File: src/rtl/stream_arbiter_rr_if.sv
// Bundled upstream/downstream stream signals of the round-robin arbiter.
// The master modport is the arbiter's view; slave is the producers'/consumer's view.
interface stream_arbiter_rr_if #(
  parameter int WIDTH = 16,
  parameter int NUM_INPUTS = 4,
  localparam int SRC_W = $clog2(NUM_INPUTS)
);
  logic [NUM_INPUTS*WIDTH-1:0] i_in_data;
  logic [NUM_INPUTS-1:0]       i_in_valid;
  logic [NUM_INPUTS-1:0]       i_in_last;
  logic [NUM_INPUTS-1:0]       o_in_ready;
  logic [WIDTH-1:0]            o_out_data;
  logic                        o_out_last;
  logic [SRC_W-1:0]            o_out_source;
  logic                        o_out_valid;
  logic                        i_out_ready;

  modport master (
    input  i_in_data, i_in_valid, i_in_last, i_out_ready,
    output o_in_ready, o_out_data, o_out_last, o_out_source, o_out_valid
  );

  modport slave (
    output i_in_data, i_in_valid, i_in_last, i_out_ready,
    input  o_in_ready, o_out_data, o_out_last, o_out_source, o_out_valid
  );
endinterface

File: src/rtl/stream_arbiter_rr.sv
// Packet-atomic round-robin arbiter with a two-entry skid output stage;
// every output and every per-input ready is driven straight from a flop.
module stream_arbiter_rr #(
  parameter int WIDTH = 16,
  parameter int NUM_INPUTS = 4,
  localparam int SRC_W = $clog2(NUM_INPUTS)
) (
  input logic i_clock,
  input logic i_reset,
  stream_arbiter_rr_if.master bus
);
  localparam int BEAT_W = WIDTH + 1 + SRC_W;

  typedef enum logic {S_IDLE, S_LOCKED} state_t;

  state_t                r_state, w_state_next;
  logic [SRC_W-1:0]      r_grant, w_grant_next;
  logic [SRC_W-1:0]      r_ptr, w_ptr_next;
  logic [SRC_W-1:0]      w_pick;
  logic                  w_any_valid;
  logic [NUM_INPUTS-1:0] r_in_ready, w_in_ready_next;
  logic [BEAT_W-1:0]     r_main, w_main_next, r_skid, w_skid_next, w_in_beat;
  logic                  r_main_valid, w_main_valid_next;
  logic                  r_skid_valid, w_skid_valid_next;
  logic                  w_in_fire, w_out_fire;
  logic [WIDTH-1:0]      w_in_data [NUM_INPUTS];

  genvar gi;
  generate
    for (gi = 0; gi < NUM_INPUTS; gi++) begin : g_split
      assign w_in_data[gi] = bus.i_in_data[gi*WIDTH +: WIDTH];
    end
  endgenerate

  // Beat layout: {data, last, source}
  assign w_in_beat  = {w_in_data[r_grant], bus.i_in_last[r_grant], r_grant};
  assign w_in_fire  = r_in_ready[r_grant] & bus.i_in_valid[r_grant];
  assign w_out_fire = r_main_valid & bus.i_out_ready;

  // Scan downward so the lowest offset from ptr is the one left standing.
  always_comb begin
    logic [SRC_W-1:0] v_idx;
    v_idx       = '0;
    w_pick      = r_ptr;
    w_any_valid = 1'b0;
    for (int k = NUM_INPUTS - 1; k >= 0; k--) begin
      v_idx = SRC_W'((int'(r_ptr) + k) % NUM_INPUTS);
      if (bus.i_in_valid[v_idx]) begin
        w_pick      = v_idx;
        w_any_valid = 1'b1;
      end
    end
  end

  always_comb begin
    w_state_next = r_state;
    w_grant_next = r_grant;
    w_ptr_next   = r_ptr;
    case (r_state)
      S_IDLE: begin
        if (w_any_valid) begin
          w_state_next = S_LOCKED;
          w_grant_next = w_pick;
        end
      end
      S_LOCKED: begin
        if (w_in_fire && bus.i_in_last[r_grant]) begin
          w_state_next = S_IDLE;
          w_ptr_next   = (r_grant == SRC_W'(NUM_INPUTS - 1)) ? '0 : r_grant + SRC_W'(1);
        end
      end
      default: w_state_next = S_IDLE;
    endcase
  end

  // Skid fills only when main is held; an output transfer drains skid first.
  always_comb begin
    w_main_next       = r_main;
    w_main_valid_next = r_main_valid;
    w_skid_next       = r_skid;
    w_skid_valid_next = r_skid_valid;
    if (w_out_fire) begin
      if (r_skid_valid) begin
        w_main_next       = r_skid;
        w_skid_valid_next = 1'b0;
      end else if (w_in_fire) begin
        w_main_next = w_in_beat;
      end else begin
        w_main_valid_next = 1'b0;
      end
    end else if (w_in_fire) begin
      if (r_main_valid) begin
        w_skid_next       = w_in_beat;
        w_skid_valid_next = 1'b1;
      end else begin
        w_main_next       = w_in_beat;
        w_main_valid_next = 1'b1;
      end
    end
  end

  // Ready is computed from next state so it can be registered.
  always_comb begin
    w_in_ready_next = '0;
    if (w_state_next == S_LOCKED && !w_skid_valid_next) begin
      w_in_ready_next[w_grant_next] = 1'b1;
    end
  end

  always_ff @(posedge i_clock) begin
    if (i_reset) begin
      r_state      <= S_IDLE;
      r_grant      <= '0;
      r_ptr        <= '0;
      r_in_ready   <= '0;
      r_main       <= '0;
      r_main_valid <= 1'b0;
      r_skid       <= '0;
      r_skid_valid <= 1'b0;
    end else begin
      r_state      <= w_state_next;
      r_grant      <= w_grant_next;
      r_ptr        <= w_ptr_next;
      r_in_ready   <= w_in_ready_next;
      r_main       <= w_main_next;
      r_main_valid <= w_main_valid_next;
      r_skid       <= w_skid_next;
      r_skid_valid <= w_skid_valid_next;
    end
  end

  assign bus.o_in_ready   = r_in_ready;
  assign bus.o_out_valid  = r_main_valid;
  assign bus.o_out_data   = r_main[SRC_W+1 +: WIDTH];
  assign bus.o_out_last   = r_main[SRC_W];
  assign bus.o_out_source = r_main[SRC_W-1:0];
endmodule

File: src/flat_wrapper.sv
// flat-port wrapper written by rule: the top's interface ports become plain ports
module stream_arbiter_rr_flat 
#(
  parameter int WIDTH = 16,
  parameter int NUM_INPUTS = 4,
  localparam int SRC_W = $clog2(NUM_INPUTS)
)
  (i_clock, i_reset, bus_i_in_data, bus_i_in_valid, bus_i_in_last, bus_i_out_ready, bus_o_in_ready, bus_o_out_data, bus_o_out_last, bus_o_out_source, bus_o_out_valid);
  stream_arbiter_rr_if #(.WIDTH(WIDTH), .NUM_INPUTS(NUM_INPUTS)) bus_i ();
  input logic i_clock;
  input logic i_reset;
  input wire logic [$bits(bus_i.i_in_data)-1:0] bus_i_in_data;
  input wire logic [$bits(bus_i.i_in_valid)-1:0] bus_i_in_valid;
  input wire logic [$bits(bus_i.i_in_last)-1:0] bus_i_in_last;
  input wire logic [$bits(bus_i.i_out_ready)-1:0] bus_i_out_ready;
  output wire logic [$bits(bus_i.o_in_ready)-1:0] bus_o_in_ready;
  output wire logic [$bits(bus_i.o_out_data)-1:0] bus_o_out_data;
  output wire logic [$bits(bus_i.o_out_last)-1:0] bus_o_out_last;
  output wire logic [$bits(bus_i.o_out_source)-1:0] bus_o_out_source;
  output wire logic [$bits(bus_i.o_out_valid)-1:0] bus_o_out_valid;
  assign bus_i.i_in_data = bus_i_in_data;
  assign bus_i.i_in_valid = bus_i_in_valid;
  assign bus_i.i_in_last = bus_i_in_last;
  assign bus_i.i_out_ready = bus_i_out_ready;
  assign bus_o_in_ready = bus_i.o_in_ready;
  assign bus_o_out_data = bus_i.o_out_data;
  assign bus_o_out_last = bus_i.o_out_last;
  assign bus_o_out_source = bus_i.o_out_source;
  assign bus_o_out_valid = bus_i.o_out_valid;
  stream_arbiter_rr #(.WIDTH(WIDTH), .NUM_INPUTS(NUM_INPUTS)) u_core (.i_clock(i_clock), .i_reset(i_reset), .bus(bus_i));
endmodule
File: config.mk
export PLATFORM = ihp-sg13g2
export DESIGN_NAME = stream_arbiter_rr_flat
export DESIGN_NICKNAME = d
export VERILOG_FILES = /design/src/rtl/stream_arbiter_rr_if.sv /design/src/rtl/stream_arbiter_rr.sv /design/src/flat_wrapper.sv
export SDC_FILE = /design/constraint.sdc
export NUM_CORES = 1
export LEC_CHECK = 0
export BUFFER_PORTS_ARGS = -buffer_cell sg13g2_buf_4
export CAP_MARGIN = 20
export CORE_MARGIN = 30
export CORE_UTILIZATION = 53
export DETAILED_ROUTE_END_ITERATION = 10
export PLACE_DENSITY_LB_ADDON = 0.25
export SLEW_MARGIN = 20
export SYNTH_ARGS = -nofsm -noshare
export SYNTH_HDL_FRONTEND = slang
export SYNTH_SLANG_ARGS = --single-unit
export TNS_END_PERCENT = 100
File: constraint.sdc
create_clock -name i_clock -period 2.4 [get_ports i_clock]
set_input_delay 0.12 -clock i_clock [delete_from_list [all_inputs] [get_ports i_clock]]
set_output_delay 0.12 -clock i_clock [all_outputs]
set_load 0.1 [all_outputs]
Word-level counts from Yosys, hierarchy flattened
Index checks and enable logic that the tools add are counted.
- bits in registers: 49
- RAM bits: 0
- bits in latches: 0
- output and inout bits: 24
- bits of input ports: 75
- ROM bits: 0
- memories: 0
- shift operators: 0
- reduce and logical (&&, ||, !) cells: 11
- eq/ne operators: 4
- bitwise operators: 6
- add/sub/neg operators: 4
- div/mod/pow operators: 0
- $lt $le $gt $ge: 8
- multiply operators: 0
- mux-type cells: 45
- operators by type and width (cell ; count):
    $mux 19 ; 5
    $bmux 16 s2 ; 1
    $mux 16 ; 2
    $mux 1 ; 21
    $lt 2x3->1 const B ; 6
    $bmux 1 s2 ; 7
    $mux 2 ; 7
    $reduce_and 3->1 ; 3
    $ne 2x2->1 const B ; 3
    $add 2x1->2 const B ; 2
    $add 2x2->2 const B ; 2
    $reduce_bool 2->1 ; 2
    $ge 3x3->1 const B ; 1
    $logic_and 1x1->1 ; 3
    $not 1->1 ; 3
    $not 2->3 ; 1
    $and 1x1->1 ; 2
    $demux 1 s2 ; 1
    $eq 2x2->1 const B ; 1
    $ge 2x1->1 const B ; 1
    $pmux 1 s2 ; 1
    $reduce_and 2->1 ; 1
    $reduce_or 2->1 ; 1
    $logic_not 1->1 ; 1

Logic depth before layout (Yosys ltp)
Gate-level depths: netlist of run 1.
- word-level depth: 13
- gate-level depth with buffers: 7
- gate-level depth less buffers: 5

Worst setup path after synthesis of run 1
No wires, ideal clock.
- path type: register to register
- start: reg u_core.r_in_ready[0] (netlist: u_core.bus.o_in_ready[0])
- end: reg u_core.r_main[12]
- arrival time: 1283 ps
- library setup time: 135 ps
- cell stages (with the launch flop): 7
- slack: 981 ps
- period minus slack after synthesis: 1419 ps
- cells stage by stage: dfrbpq_1 -> nand2_1 -> mux4_1 -> nor2_2 -> buf_8 -> nor3_1 -> nor4_2
- longest elaborated chain between the ends: 5
- RTL lines (element ; RTL line ; source):
    start: declaration ; stream_arbiter_rr.sv:21 ; logic [NUM_INPUTS-1:0] r_in_ready, w_in_ready_next;
    start signal: assignment ; stream_arbiter_rr.sv:124 ; r_in_ready <= w_in_ready_next;
    $bmux 1 s2 * ; stream_arbiter_rr.sv:37 ; assign w_in_fire = r_in_ready[r_grant] & bus.i_in_valid[r_grant];
    $mux 1 (implied by the code) * ; stream_arbiter_rr.sv:37 ;
    $and 1x1->1 * ; stream_arbiter_rr.sv:37 ;
    $reduce_bool 2->1 (no line) ; - ;
    $reduce_and 3->1 (no line) * ; - ;
    end signal: assignment ; stream_arbiter_rr.sv:125 ; r_main <= w_main_next;
    end: declaration ; stream_arbiter_rr.sv:22 ; logic [BEAT_W-1:0] r_main, w_main_next, r_skid, w_skid_next, w_in_beat;
Mark *: on every way between the ends. The rest lies on a longest branch, timed or not. The select of a mux whose other input is x is not followed.
A chain may end at the register's enable or synchronous reset.

Worst setup path in the final report of run 1
- start: reg u_core.r_grant[0]
- end: reg u_core.r_main[3]
- longest elaborated chain between the ends: 7
- RTL lines (element ; RTL line ; source):
    start: declaration ; stream_arbiter_rr.sv:17 ; logic [SRC_W-1:0] r_grant, w_grant_next;
    start signal: assignment ; stream_arbiter_rr.sv:122 ; r_grant <= w_grant_next;
    $not 2->3 (implied by the code) ; stream_arbiter_rr.sv:36 ; assign w_in_beat = {w_in_data[r_grant], bus.i_in_last[r_grant], r_grant};
    $bmux 16 s2 ; stream_arbiter_rr.sv:36 ;
    $mux 16 (implied by the code) (2 in a row) ; stream_arbiter_rr.sv:36 ;
    $mux 19 (on tied branches) ; stream_arbiter_rr.sv:92, stream_arbiter_rr.sv:86 ;
    $mux 19 (on tied branches) ; stream_arbiter_rr.sv:91, stream_arbiter_rr.sv:83 ;
    $mux 19 ; stream_arbiter_rr.sv:82 ; if (w_out_fire) begin
Parallel ways exist; a longest one is shown, timed or not. The select of a mux whose other input is x is not followed.

==> flow_summary_export.csv, run 1 <==
group,metric,value,unit
setup_path,end_kind,"flop",
sta,worst-slew-pin-transition,0.398,ns
sta,final_max_slew_viol_count,0,
layout,syn2layout_area_growth,35.3,%
synthesis,synth-seq-cells,49,
detailed_routing,ant_nets,0,
clock_tree,cts_resized,0,
power,swShare,0.227,
place,post-dp-hpwl,11400,um
layout,layout.nets,535,
sta,setup_viol,0,
setup_path,r2r-end,"u_core.r_main[3]$_SDFFE_PP0P_",
synthesis,yosys_warnings,1,
sta,maxSlewHeadroom,0.841,
clock_tree,clock_latency,0.23,ns
floorplan,start_util,0.543,
synthesis,syn_inst,300,
layout,finalInstanceArea,0.00721,sq mm
power,peakVddDrop,0.00301,V
sta,drv_fanout,0,
floorplan,core,0.00981,sq mm
worst_hold_path,holdPathEnd,"u_core.r_skid[5]$_SDFFE_PP0P_",
detailed_routing,drc,0,
layout,drive_gt1_frac,0.271,
clock_tree,path_clk_slew,0.05,ns
detailed_routing,vias,2676,
setup_path,crit_path_start,"u_core.r_grant[0]$_SDFF_PP0_",
setup_path,worstSetupPathType,"flop to flop",
setup_path,path_max_fanout,8,
global_routing,grt_pass1_vias,2826,
sta,finalCritPeriodShare,0.635,
detailed_routing,vias_per_cell,5.75,
power,p_sw,0.427,mW
detailed_routing,wl_metal4,169,um
outcome,status,"complete, no violations",
floorplan,die_w,160,um
sta,rsz0062_at_grt,"no",
layout,stdcell_count,465,
detailed_routing,routed_wl,13400,um
clock_tree,root_buffer,"buf_4",
clock_tree,cts_tree,"built",
floorplan,tap_cells,0,
clock_tree,cts_buffers,9,
floorplan,ios,99,
synthesis,synth_top_area_frac,0.450,
layout,fill_cells,467,
worst_hold_path,holdPathStages,2,
detailed_routing,highest_layer,"Metal5",
power,power.leakage,206,nW
layout,final_cell_mix,"buf_4, dfrbpq_1, tiehi, nand2_1, nor3_1",
setup_path,critPathRequiredTime,2.51,ns
power,pwr-share-comb,0.203,
place,dp_cells,449,
synthesis,yosysUniqueCellTypes,31,
floorplan,die_area,0.0257,sq mm
setup_path,slowest_delay,0.36,ns
setup_path,setup.worst_path.start_class,"flop",
synthesis,yosysSeqAreaShare,0.450,
clock_tree,cts.path.max_buffers,2,
worst_hold_path,hold_path_class,"input pin to flop",
place,gp_congestion,0.534,
worst_hold_path,worstHoldStart,"i_reset",
place,portBuffers,98,
detailed_routing,post_drt_wl_per_cell,28.8,um
global_routing,grt_usage,0.0702,
detailed_routing,drt_iter0_drc,194,
place,dpl_cell_area,0.00704,sq mm
power,p_clk_frac,0.179,
clock_tree,htree_levels,3,
setup_path,path_delay_family,"simple AND/OR/NAND/NOR gates",
run,maxCapViolations,0,
clock_tree,ctsHoldBuffers,0,
global_routing,antenna_found_initial,0,
setup_path,r2r_slack,0.88,ns
clock_tree,cts.sink_count,49,
setup_path,r2r_cells,5,
floorplan,num_rows,26,
detailed_routing,metal2Wirelength,8000,um
sta,hold_viol,0,
setup_path,cpMaxStageDelayCell,"mux4_1",
setup_path,critical_path_buf_inv_count,1,
power,pwr-share-seq,0.618,
synthesis,syn_area_per_cell,17.8,sq um
sta,skew,0.00498,ns
power,p_per_area,261,mW/mm^2
layout,final_common_cell,"buf_4",
sta,tns,0,ns
synthesis,yosysTopAreaCell,"dfrbpq_1",
global_routing,grt_pass1_wl,20300,um
synthesis,synth_area_leaders,"dfrbpq_1, mux4_1, nand2_1, nor3_1, nor4_2",
sta,fin_crit,1.52,ns
setup_path,reg2reg_from,"u_core.r_grant[0]$_SDFF_PP0_",
clock_tree,postCtsSetupRepairBufs,0,
synthesis,netlist_area,0.00533,sq mm
detailed_routing,firstDrtPassIters,4,
setup_path,worstPathArrival,1.63,ns
floorplan,die_y,160,um
sta,fmax,0.656,GHz
layout,n_antenna_cell,0,
global_routing,grt_max_degree,9,
power,internal_power,1.46,mW
global_routing,grt.overflow.total,0,
setup_path,cp_cell_sequence,"mux4_1 > or2_1 > buf_1 > nor3_1 > nor4_2",
detailed_routing,wl_metal3,5190,um
==> cell usage after synthesis <==
| cell type | number |
|---|---|
| nand3b_1 | 2 |
| nor3_2 | 5 |
| nand2_1 | 44 |
| nor3_1 | 35 |
| and3_2 | 1 |
| mux2_1 | 2 |
| and2_1 | 3 |
| nor2_2 | 1 |
| and3_1 | 1 |
| buf_1 | 14 |
| mux4_1 | 17 |
| nor4_1 | 6 |
| inv_1 | 8 |
| nand4_1 | 1 |
| nor4_2 | 12 |
| or2_1 | 3 |
| o21ai_1 | 8 |
| buf_2 | 5 |
| a221oi_1 | 3 |
| nor2b_1 | 8 |
| tiehi | 1 |
| nand3_1 | 5 |
| buf_4 | 1 |
| dfrbpq_1 | 49 |
| a22oi_1 | 3 |
| a21o_1 | 4 |
| xor2_1 | 1 |
| nand2b_1 | 3 |
| buf_8 | 4 |
| a21oi_1 | 26 |
| nor2_1 | 24 |
==> kinds of logic (layout without fill, tap and decap cells) <==
family	count (synthesis)	in the layout	synth area share
DFF	49	49	0.450
xor gates and xnor gates	1	1	0.00272
and+or+nand+nor	154	154	0.280
other	1	49	0.00136
buffers and inverters	32	149	0.0561
AOI/OAI and AO/OA	44	44	0.0816
muxes	19	19	0.128
==> area by class of cell <==
class	instances	area, sq um	share of cell area
Timing Repair Buffer	125	1620	0.224
Multi-Input combinational cell	218	2630	0.364
Clock buffer	9	131	0.0181
Tie cell	49	356	0.0493
Inverter	8	43.5	0.00604
Clock inverter	7	38.1	0.00528
Sequential cell	49	2400	0.333
==> how the worst max path moves through the flow <==
stage / cells past startpoint / slack [ns] / endpoint
detailed placement: 5 / 0.91 / u_core.r_main[3]$_SDFFE_PP0P_
global placement: 5 / 0.99 / u_core.r_main[5]$_SDFFE_PP0P_
CTS: 5 / 0.88 / u_core.r_main[3]$_SDFFE_PP0P_
global route: 5 / 0.79 / u_core.r_main[3]$_SDFFE_PP0P_
floorplan: 6 / 0.98 / u_core.r_main[12]$_SDFFE_PP0P_
finish: 5 / 0.88 / u_core.r_main[3]$_SDFFE_PP0P_
==> layer usage <==
layer	track usage	up-vias
Metal2	0.196	1229
Metal4	0	2
Metal5	0	-
Metal3	0.0963	38
Metal1	-	1407
==> through the flow <==
step                 util  setup WS, ns  total power [mW]  hold slack, ns
floorplan               -         0.981              1.43           0.278
global placement    0.718         0.992              1.56           0.271
detailed placement  0.718         0.908              1.57           0.274
CTS                 0.735         0.875              1.89          0.0229
global route        0.735         0.787              1.95          0.0131
finish              0.735         0.877              1.89          0.0309
==> power by group through the flow <==
stage / clock network, mW / logic [mW] / registers (mW)
2_1_floorplan: 0 / 0.145 / 1.28
3_5_place_dp: 0 / 0.383 / 1.18
6_report: 0.337 / 0.383 / 1.17
5_1_grt: 0.373 / 0.405 / 1.17
3_3_place_gp: 0 / 0.376 / 1.18
4_1_cts: 0.342 / 0.384 / 1.17
==> worst reg2reg max path: cells and delay by family, from the launching register on <==
family / cells / stage delay [ns]
buffers and inverters: 1 / 0.19
DFF: 1 / 0.33
muxes: 1 / 0.36
and+or+nand+nor: 3 / 0.53
==> sequential cells by signal (all words and copies together) (netlist names) <==
name / cells
u_core.r_state: 1
u_core.r_main: 19
u_core.r_grant: 2
u_core.r_skid: 19
u_core.r_skid_valid: 1
u_core.bus.o_out_valid: 1
u_core.r_ptr: 2
u_core.bus.o_in_ready: 4
No activity file was read; power rests on OpenSTA's default activity.
==> inputs of run 2 (changes only) <==
==> constraint.sdc (replaced) <==
create_clock -name i_clock -period 1.5 [get_ports i_clock]
set_input_delay 0.075 -clock i_clock [delete_from_list [all_inputs] [get_ports i_clock]]
set_output_delay 0.075 -clock i_clock [all_outputs]
set_load 0.1 [all_outputs]
==> flow_summary_export.csv, run 2 (same netlist as run 1, synthesis figures left out) <==
group,metric,value,unit
outcome,status,"complete, no violations",
power,p_clk_frac,0.179,
setup_path,cp_cell_sequence,"buf_1 > mux4_1 > nor3_1 > nor4_1",
layout,drive_gt1_frac,0.268,
floorplan,ios,99,
layout,final_common_cell,"buf_4",
floorplan,tap_cells,0,
place,post-dp-hpwl,11300,um
setup_path,critical_path_buf_inv_count,1,
clock_tree,cts_buffers,9,
clock_tree,cts.sink_count,49,
floorplan,die_y,160,um
detailed_routing,drc,0,
sta,drv_fanout,0,
setup_path,worstPathArrival,1.38,ns
setup_path,path_max_fanout,8,
sta,skew,0.00598,ns
power,power.leakage,206,nW
detailed_routing,ant_nets,0,
power,swShare,0.227,
power,p_sw,0.685,mW
setup_path,cpMaxStageDelayCell,"buf_1",
setup_path,slowest_delay,0.36,ns
power,pwr-share-seq,0.616,
power,pwr-share-comb,0.205,
detailed_routing,drt_iter0_drc,119,
sta,final_max_slew_viol_count,0,
power,peakVddDrop,0.00392,V
layout,n_antenna_cell,0,
setup_path,path_delay_family,"buffers and inverters",
global_routing,grt_usage,0.0695,
sta,finalCritPeriodShare,0.848,
sta,fin_crit,1.27,ns
sta,fmax,0.786,GHz
global_routing,grt_pass1_vias,2799,
setup_path,worstSetupPathType,"flop to flop",
setup_path,setup.worst_path.start_class,"flop",
detailed_routing,firstDrtPassIters,4,
power,p_total,3.02,mW
floorplan,die_area,0.0257,sq mm
sta,worst-slew-pin-transition,0.417,ns
clock_tree,root_buffer,"buf_4",
layout,fill_cells,449,
clock_tree,clock_latency,0.24,ns
place,portBuffers,98,
sta,setup_viol,0,
run,maxCapViolations,0,
layout,final_cell_mix,"buf_4, dfrbpq_1, tiehi, nand2_1, nor3_1",
floorplan,num_rows,26,
setup_path,critPathRequiredTime,1.61,ns
clock_tree,cts.path.max_buffers,2,
global_routing,grt.overflow.total,0,
power,p_per_area,415,mW/mm^2
sta,maxSlewHeadroom,0.834,
detailed_routing,post_drt_wl_per_cell,27.9,um
setup_path,end_kind,"flop",
clock_tree,path_clk_slew,0.05,ns
clock_tree,cts_tree,"built",
layout,layout.nets,544,
sta,tns,0,ns
floorplan,core,0.00981,sq mm
clock_tree,htree_levels,3,
global_routing,antenna_found_initial,0,
clock_tree,postCtsSetupRepairBufs,0,
detailed_routing,vias_per_cell,5.60,
floorplan,die_w,160,um
worst_hold_path,hold_path_class,"input pin to flop",
sta,hold_viol,0,
global_routing,grt_pass1_wl,19800,um
sta,rsz0062_at_grt,"no",
detailed_routing,routed_wl,13200,um
power,internal_power,2.34,mW
floorplan,start_util,0.543,
detailed_routing,vias,2654,
place,gp_congestion,0.541,
global_routing,grt_max_degree,9,
layout,syn2layout_area_growth,36.7,%
## run 2: power by group through the flow
stage | Clock [mW] | Combinational (mW) | Sequential (mW)
5_1_grt | 0.591 | 0.654 | 1.87
6_report | 0.542 | 0.619 | 1.86
3_5_place_dp | 0 | 0.618 | 1.89
2_1_floorplan | 0 | 0.232 | 2.05
3_3_place_gp | 0 | 0.608 | 1.89
4_1_cts | 0.554 | 0.620 | 1.86
## run 2: worst paths after layout
kind	cells after the start	from	slack (ns)	endpoint
max	4	u_core.r_grant[0]$_SDFF_PP0_	0.23	u_core.r_main[7]$_SDFFE_PP0P_
min	4	bus_i_out_ready	0.14	u_core.r_main[1]$_SDFFE_PP0P_
max reg2reg	4	u_core.r_grant[0]$_SDFF_PP0_	0.23	u_core.r_main[7]$_SDFFE_PP0P_
min reg2reg	2	u_core.r_skid[4]$_SDFFE_PP0P_	0.31	u_core.r_skid[4]$_SDFFE_PP0P_
## run 2: area by class of cell
cell class                      count  area [sq um]  share of cell area
Clock buffer                        9           131              0.0179
Clock inverter                      7          38.1             0.00523
Inverter                            8          43.5             0.00597
Multi-Input combinational cell    218          2630               0.360
Sequential cell                    49          2400               0.329
Tie cell                           49           356              0.0488
Timing Repair Buffer              134          1690               0.233
## run 2: what timing repair did
item                       CTS  global route
setup endpoints to repair    0             0
hold buffers                 0             1
hold endpoints to repair     0             1
resized for setup            0             0
## run 2: routing by layer
layer   vias to the layer above  global-route usage  routed length [um]  part of all wire
Metal5                        -                   0                   0                 0
Metal2                     1182               0.187                7780              0.59
Metal1                     1430                   -                   -                 -
Metal3                       42              0.0990                5170              0.39
Metal4                        0             0.00191                 285             0.022
## run 2: worst register-to-register path, stage delays in order, from the launching register on
cell and delay, ns:
dfrbpq_1 0.22, buf_1 0.36, mux4_1 0.36, nor3_1 0.14, nor4_1 0.07
## run 2: through the flow
step | util | setup WS, ns | hold WS (ns) | instance area [sq um] | cells
detailed placement | 0.724 | 0.235 | 0.259 | 7100 | 457
CTS | 0.741 | 0.222 | 0.00424 | 7270 | 473
floorplan | - | 0.0813 | 0.267 | 5680 | 348
global placement | 0.724 | 0.264 | 0.257 | 7100 | 457
global route | 0.743 | 0.141 | 0.147 | 7290 | 474
finish | 0.743 | 0.228 | 0.141 | 7290 | 474
==> inputs of run 3 (changes only) <==
--- a/config.mk
+++ b/config.mk
@@ -5,10 +5,11 @@
 export SDC_FILE = /design/constraint.sdc
 export NUM_CORES = 1
 export LEC_CHECK = 0
+export ABC_AREA = 1
 export BUFFER_PORTS_ARGS = -buffer_cell sg13g2_buf_4
 export CAP_MARGIN = 20
 export CORE_MARGIN = 30
-export CORE_UTILIZATION = 53
+export CORE_UTILIZATION = 47
 export DETAILED_ROUTE_END_ITERATION = 10
 export PLACE_DENSITY_LB_ADDON = 0.25
 export SLEW_MARGIN = 20
==> constraint.sdc (replaced) <==
create_clock -name i_clock -period 1.1 [get_ports i_clock]
set_input_delay 0.055 -clock i_clock [delete_from_list [all_inputs] [get_ports i_clock]]
set_output_delay 0.055 -clock i_clock [all_outputs]
set_load 0.1 [all_outputs]
==> flow_summary_export.csv, run 3 <==
group,metric,value,unit
sta,skew,0.00752,ns
synthesis,syn_area_per_cell,13.8,sq um
global_routing,antenna_found_initial,0,
sta,fmax,0.857,GHz
detailed_routing,vias_per_cell,5.47,
floorplan,num_rows,27,
global_routing,grt.overflow.total,0,
detailed_routing,drt_iter0_drc,247,
detailed_routing,routed_wl,15000,um
clock_tree,cts_buffers,9,
place,portBuffers,98,
worst_hold_path,hold_path_class,"input pin to flop",
outcome,violations,"negative setup slack",
clock_tree,cts.path.max_buffers,2,
layout,fill_cells,473,
global_routing,grt_max_degree,9,
global_routing,grt_pass1_wl,21000,um
setup_path,end_kind,"flop",
sta,holdWs,0.108,ns
clock_tree,htree_levels,3,
place,post-dp-hpwl,12000,um
setup_path,critPathRequiredTime,1.21,ns
floorplan,tap_cells,0,
sta,drv_fanout,0,
sta,maxSlewHeadroom,0.936,
place,gp_congestion,0.540,
synthesis,synth.most_common_cell,"a21oi_1",
detailed_routing,vias,3247,
detailed_routing,drc,0,
layout,final_cell_mix,"buf_4, a21oi_1, tiehi, buf_1, o21ai_1",
floorplan,core,0.0106,sq mm
power,pwr-share-comb,0.269,
global_routing,grt_usage,0.0707,
synthesis,synth_area_leaders,"dfrbpq_1, a21oi_1, nand2_1, o21ai_1, a22oi_1",
setup_path,worstSetupPathType,"flop to flop",
sta,finalCritPeriodShare,1.06,
layout,final_common_cell,"buf_4",
synthesis,synth-seq-cells,49,
clock_tree,path_clk_slew,0.05,ns
sta,setup_ws,-0.0675,ns
setup_path,worstPathArrival,1.28,ns
detailed_routing,ant_nets,0,
setup_path,setup.worst_path.start_class,"flop",
clock_tree,cts_tree,"built",
power,internal_power,3.38,mW
sta,worst-slew-pin-transition,0.160,ns
clock_tree,clock_latency,0.23,ns
detailed_routing,post_drt_wl_per_cell,25.2,um
power,swShare,0.260,
floorplan,die_area,0.0271,sq mm
layout,stdcell_count,594,
synthesis,synthTopCellsByCount,"a21oi_1, nand2_1, dfrbpq_1",
floorplan,die_y,165,um
floorplan,ios,99,
layout,layout.nets,664,
power,peakVddDrop,0.00633,V
synthesis,synth_top_area_frac,0.466,
run,maxCapViolations,0,
sta,setup_viol,13,
power,p_clk_frac,0.162,
power,p_sw,1.19,mW
sta,rsz0062_at_grt,"yes",
place,place_ws,-0.0900,ns
sta,tns,-0.346,ns
sta,final_max_slew_viol_count,0,
synthesis,yosysSeqAreaShare,0.466,
synthesis,yosysUniqueCellTypes,22,
layout,finalInstanceArea,0.00803,sq mm
sta,hold_viol,0,
sta,fin_crit,1.17,ns
layout,drive_gt1_frac,0.347,
clock_tree,cts.sink_count,49,
clock_tree,root_buffer,"buf_4",
layout,utilization,0.755,
floorplan,die_w,165,um
place,dp_cells,565,
detailed_routing,firstDrtPassIters,4,
layout,n_antenna_cell,0,
global_routing,grt_pass1_vias,3122,
synthesis,netlist_area,0.00515,sq mm
setup_path,path_max_fanout,6,
place,dpl_cell_area,0.00729,sq mm
power,power.leakage,231,nW
synthesis,yosys_warnings,1,
outcome,status,"finished, violations left",
synthesis,synth_flop_cell,"dfrbpq_1",
power,p_total,4.57,mW
layout,syn2layout_area_growth,55.8,%
power,pwr-share-seq,0.569,
floorplan,start_util,0.485,
synthesis,syn_inst,372,
synthesis,yosysTopAreaCell,"dfrbpq_1",
power,p_per_area,570,mW/mm^2
-- run 3: kinds of logic after synthesis --
| kind of cell | share of synthesized area |
|---|---|
| other cells | 0.00141 |
| buf+inv | 0.0846 |
| simple gates | 0.186 |
| compound gates | 0.256 |
| xor+xnor | 0.00564 |
| flops | 0.466 |
-- run 3: layout make-up --
cell class,count,area (sq um),share of cell area
clock inverters,7,38.1,0.00475
inverters,37,221,0.0276
multi-input cells,265,2480,0.309
clock buffers,9,131,0.0163
flip-flops and latches,49,2410,0.301
tie cells,49,356,0.0443
repair buffers,178,2380,0.297
-- run 3: power by group through the flow --
stage               sequential (mW)  combinational (mW)  clock [mW]
finish                         2.60                1.23       0.742
global route                   2.60                1.32       0.826
CTS                            2.60                1.11       0.766
detailed placement             2.63                1.07           0
global placement               2.63                1.06           0
floorplan                      2.93               0.368           0
-- run 3: timing repair --
item	CTS	global route
hold buffers	1	0
gates resized for setup	29	55
pin swaps	3	18
setup buffers	2	10
hold endpoints to repair	5	0
setup endpoints to repair	40	45
-- run 3: layer usage --
layer	track usage	part of all wire	vias up	wire, um
Metal3	0.0929	0.36	126	5410
Metal2	0.203	0.57	1438	8580
Metal1	-	-	1683	-
Metal5	0	0	-	0
Metal4	0	0.065	0	976
-- run 3: path summary, 6_finish.rpt --
kind / from / endpoint / slack [ns] / cells after the start
worst max-delay path: u_core.r_ptr[0]$_SDFFE_PP0P_ / u_core.bus.o_in_ready[0]$_SDFF_PP0_ / -0.07 / 10
worst min-delay path: bus_i_out_ready / u_core.bus.o_out_valid$_SDFFE_PP0P_ / 0.11 / 4
worst max register to register: u_core.r_ptr[0]$_SDFFE_PP0P_ / u_core.bus.o_in_ready[0]$_SDFF_PP0_ / -0.07 / 10
worst min register to register: u_core.r_skid[8]$_SDFFE_PP0P_ / u_core.r_skid[8]$_SDFFE_PP0P_ / 0.29 / 2
-- run 3: critical path, stage by stage (launching register included) --
cell	delay [ns]
dfrbpq_2	0.23
buf_2	0.10
nand2_1	0.06
nand2_2	0.05
nor2_2	0.05
buf_1	0.07
nand3_1	0.04
nand2_1	0.10
nor3_2	0.15
nand2_1	0.11
nor2_1	0.08
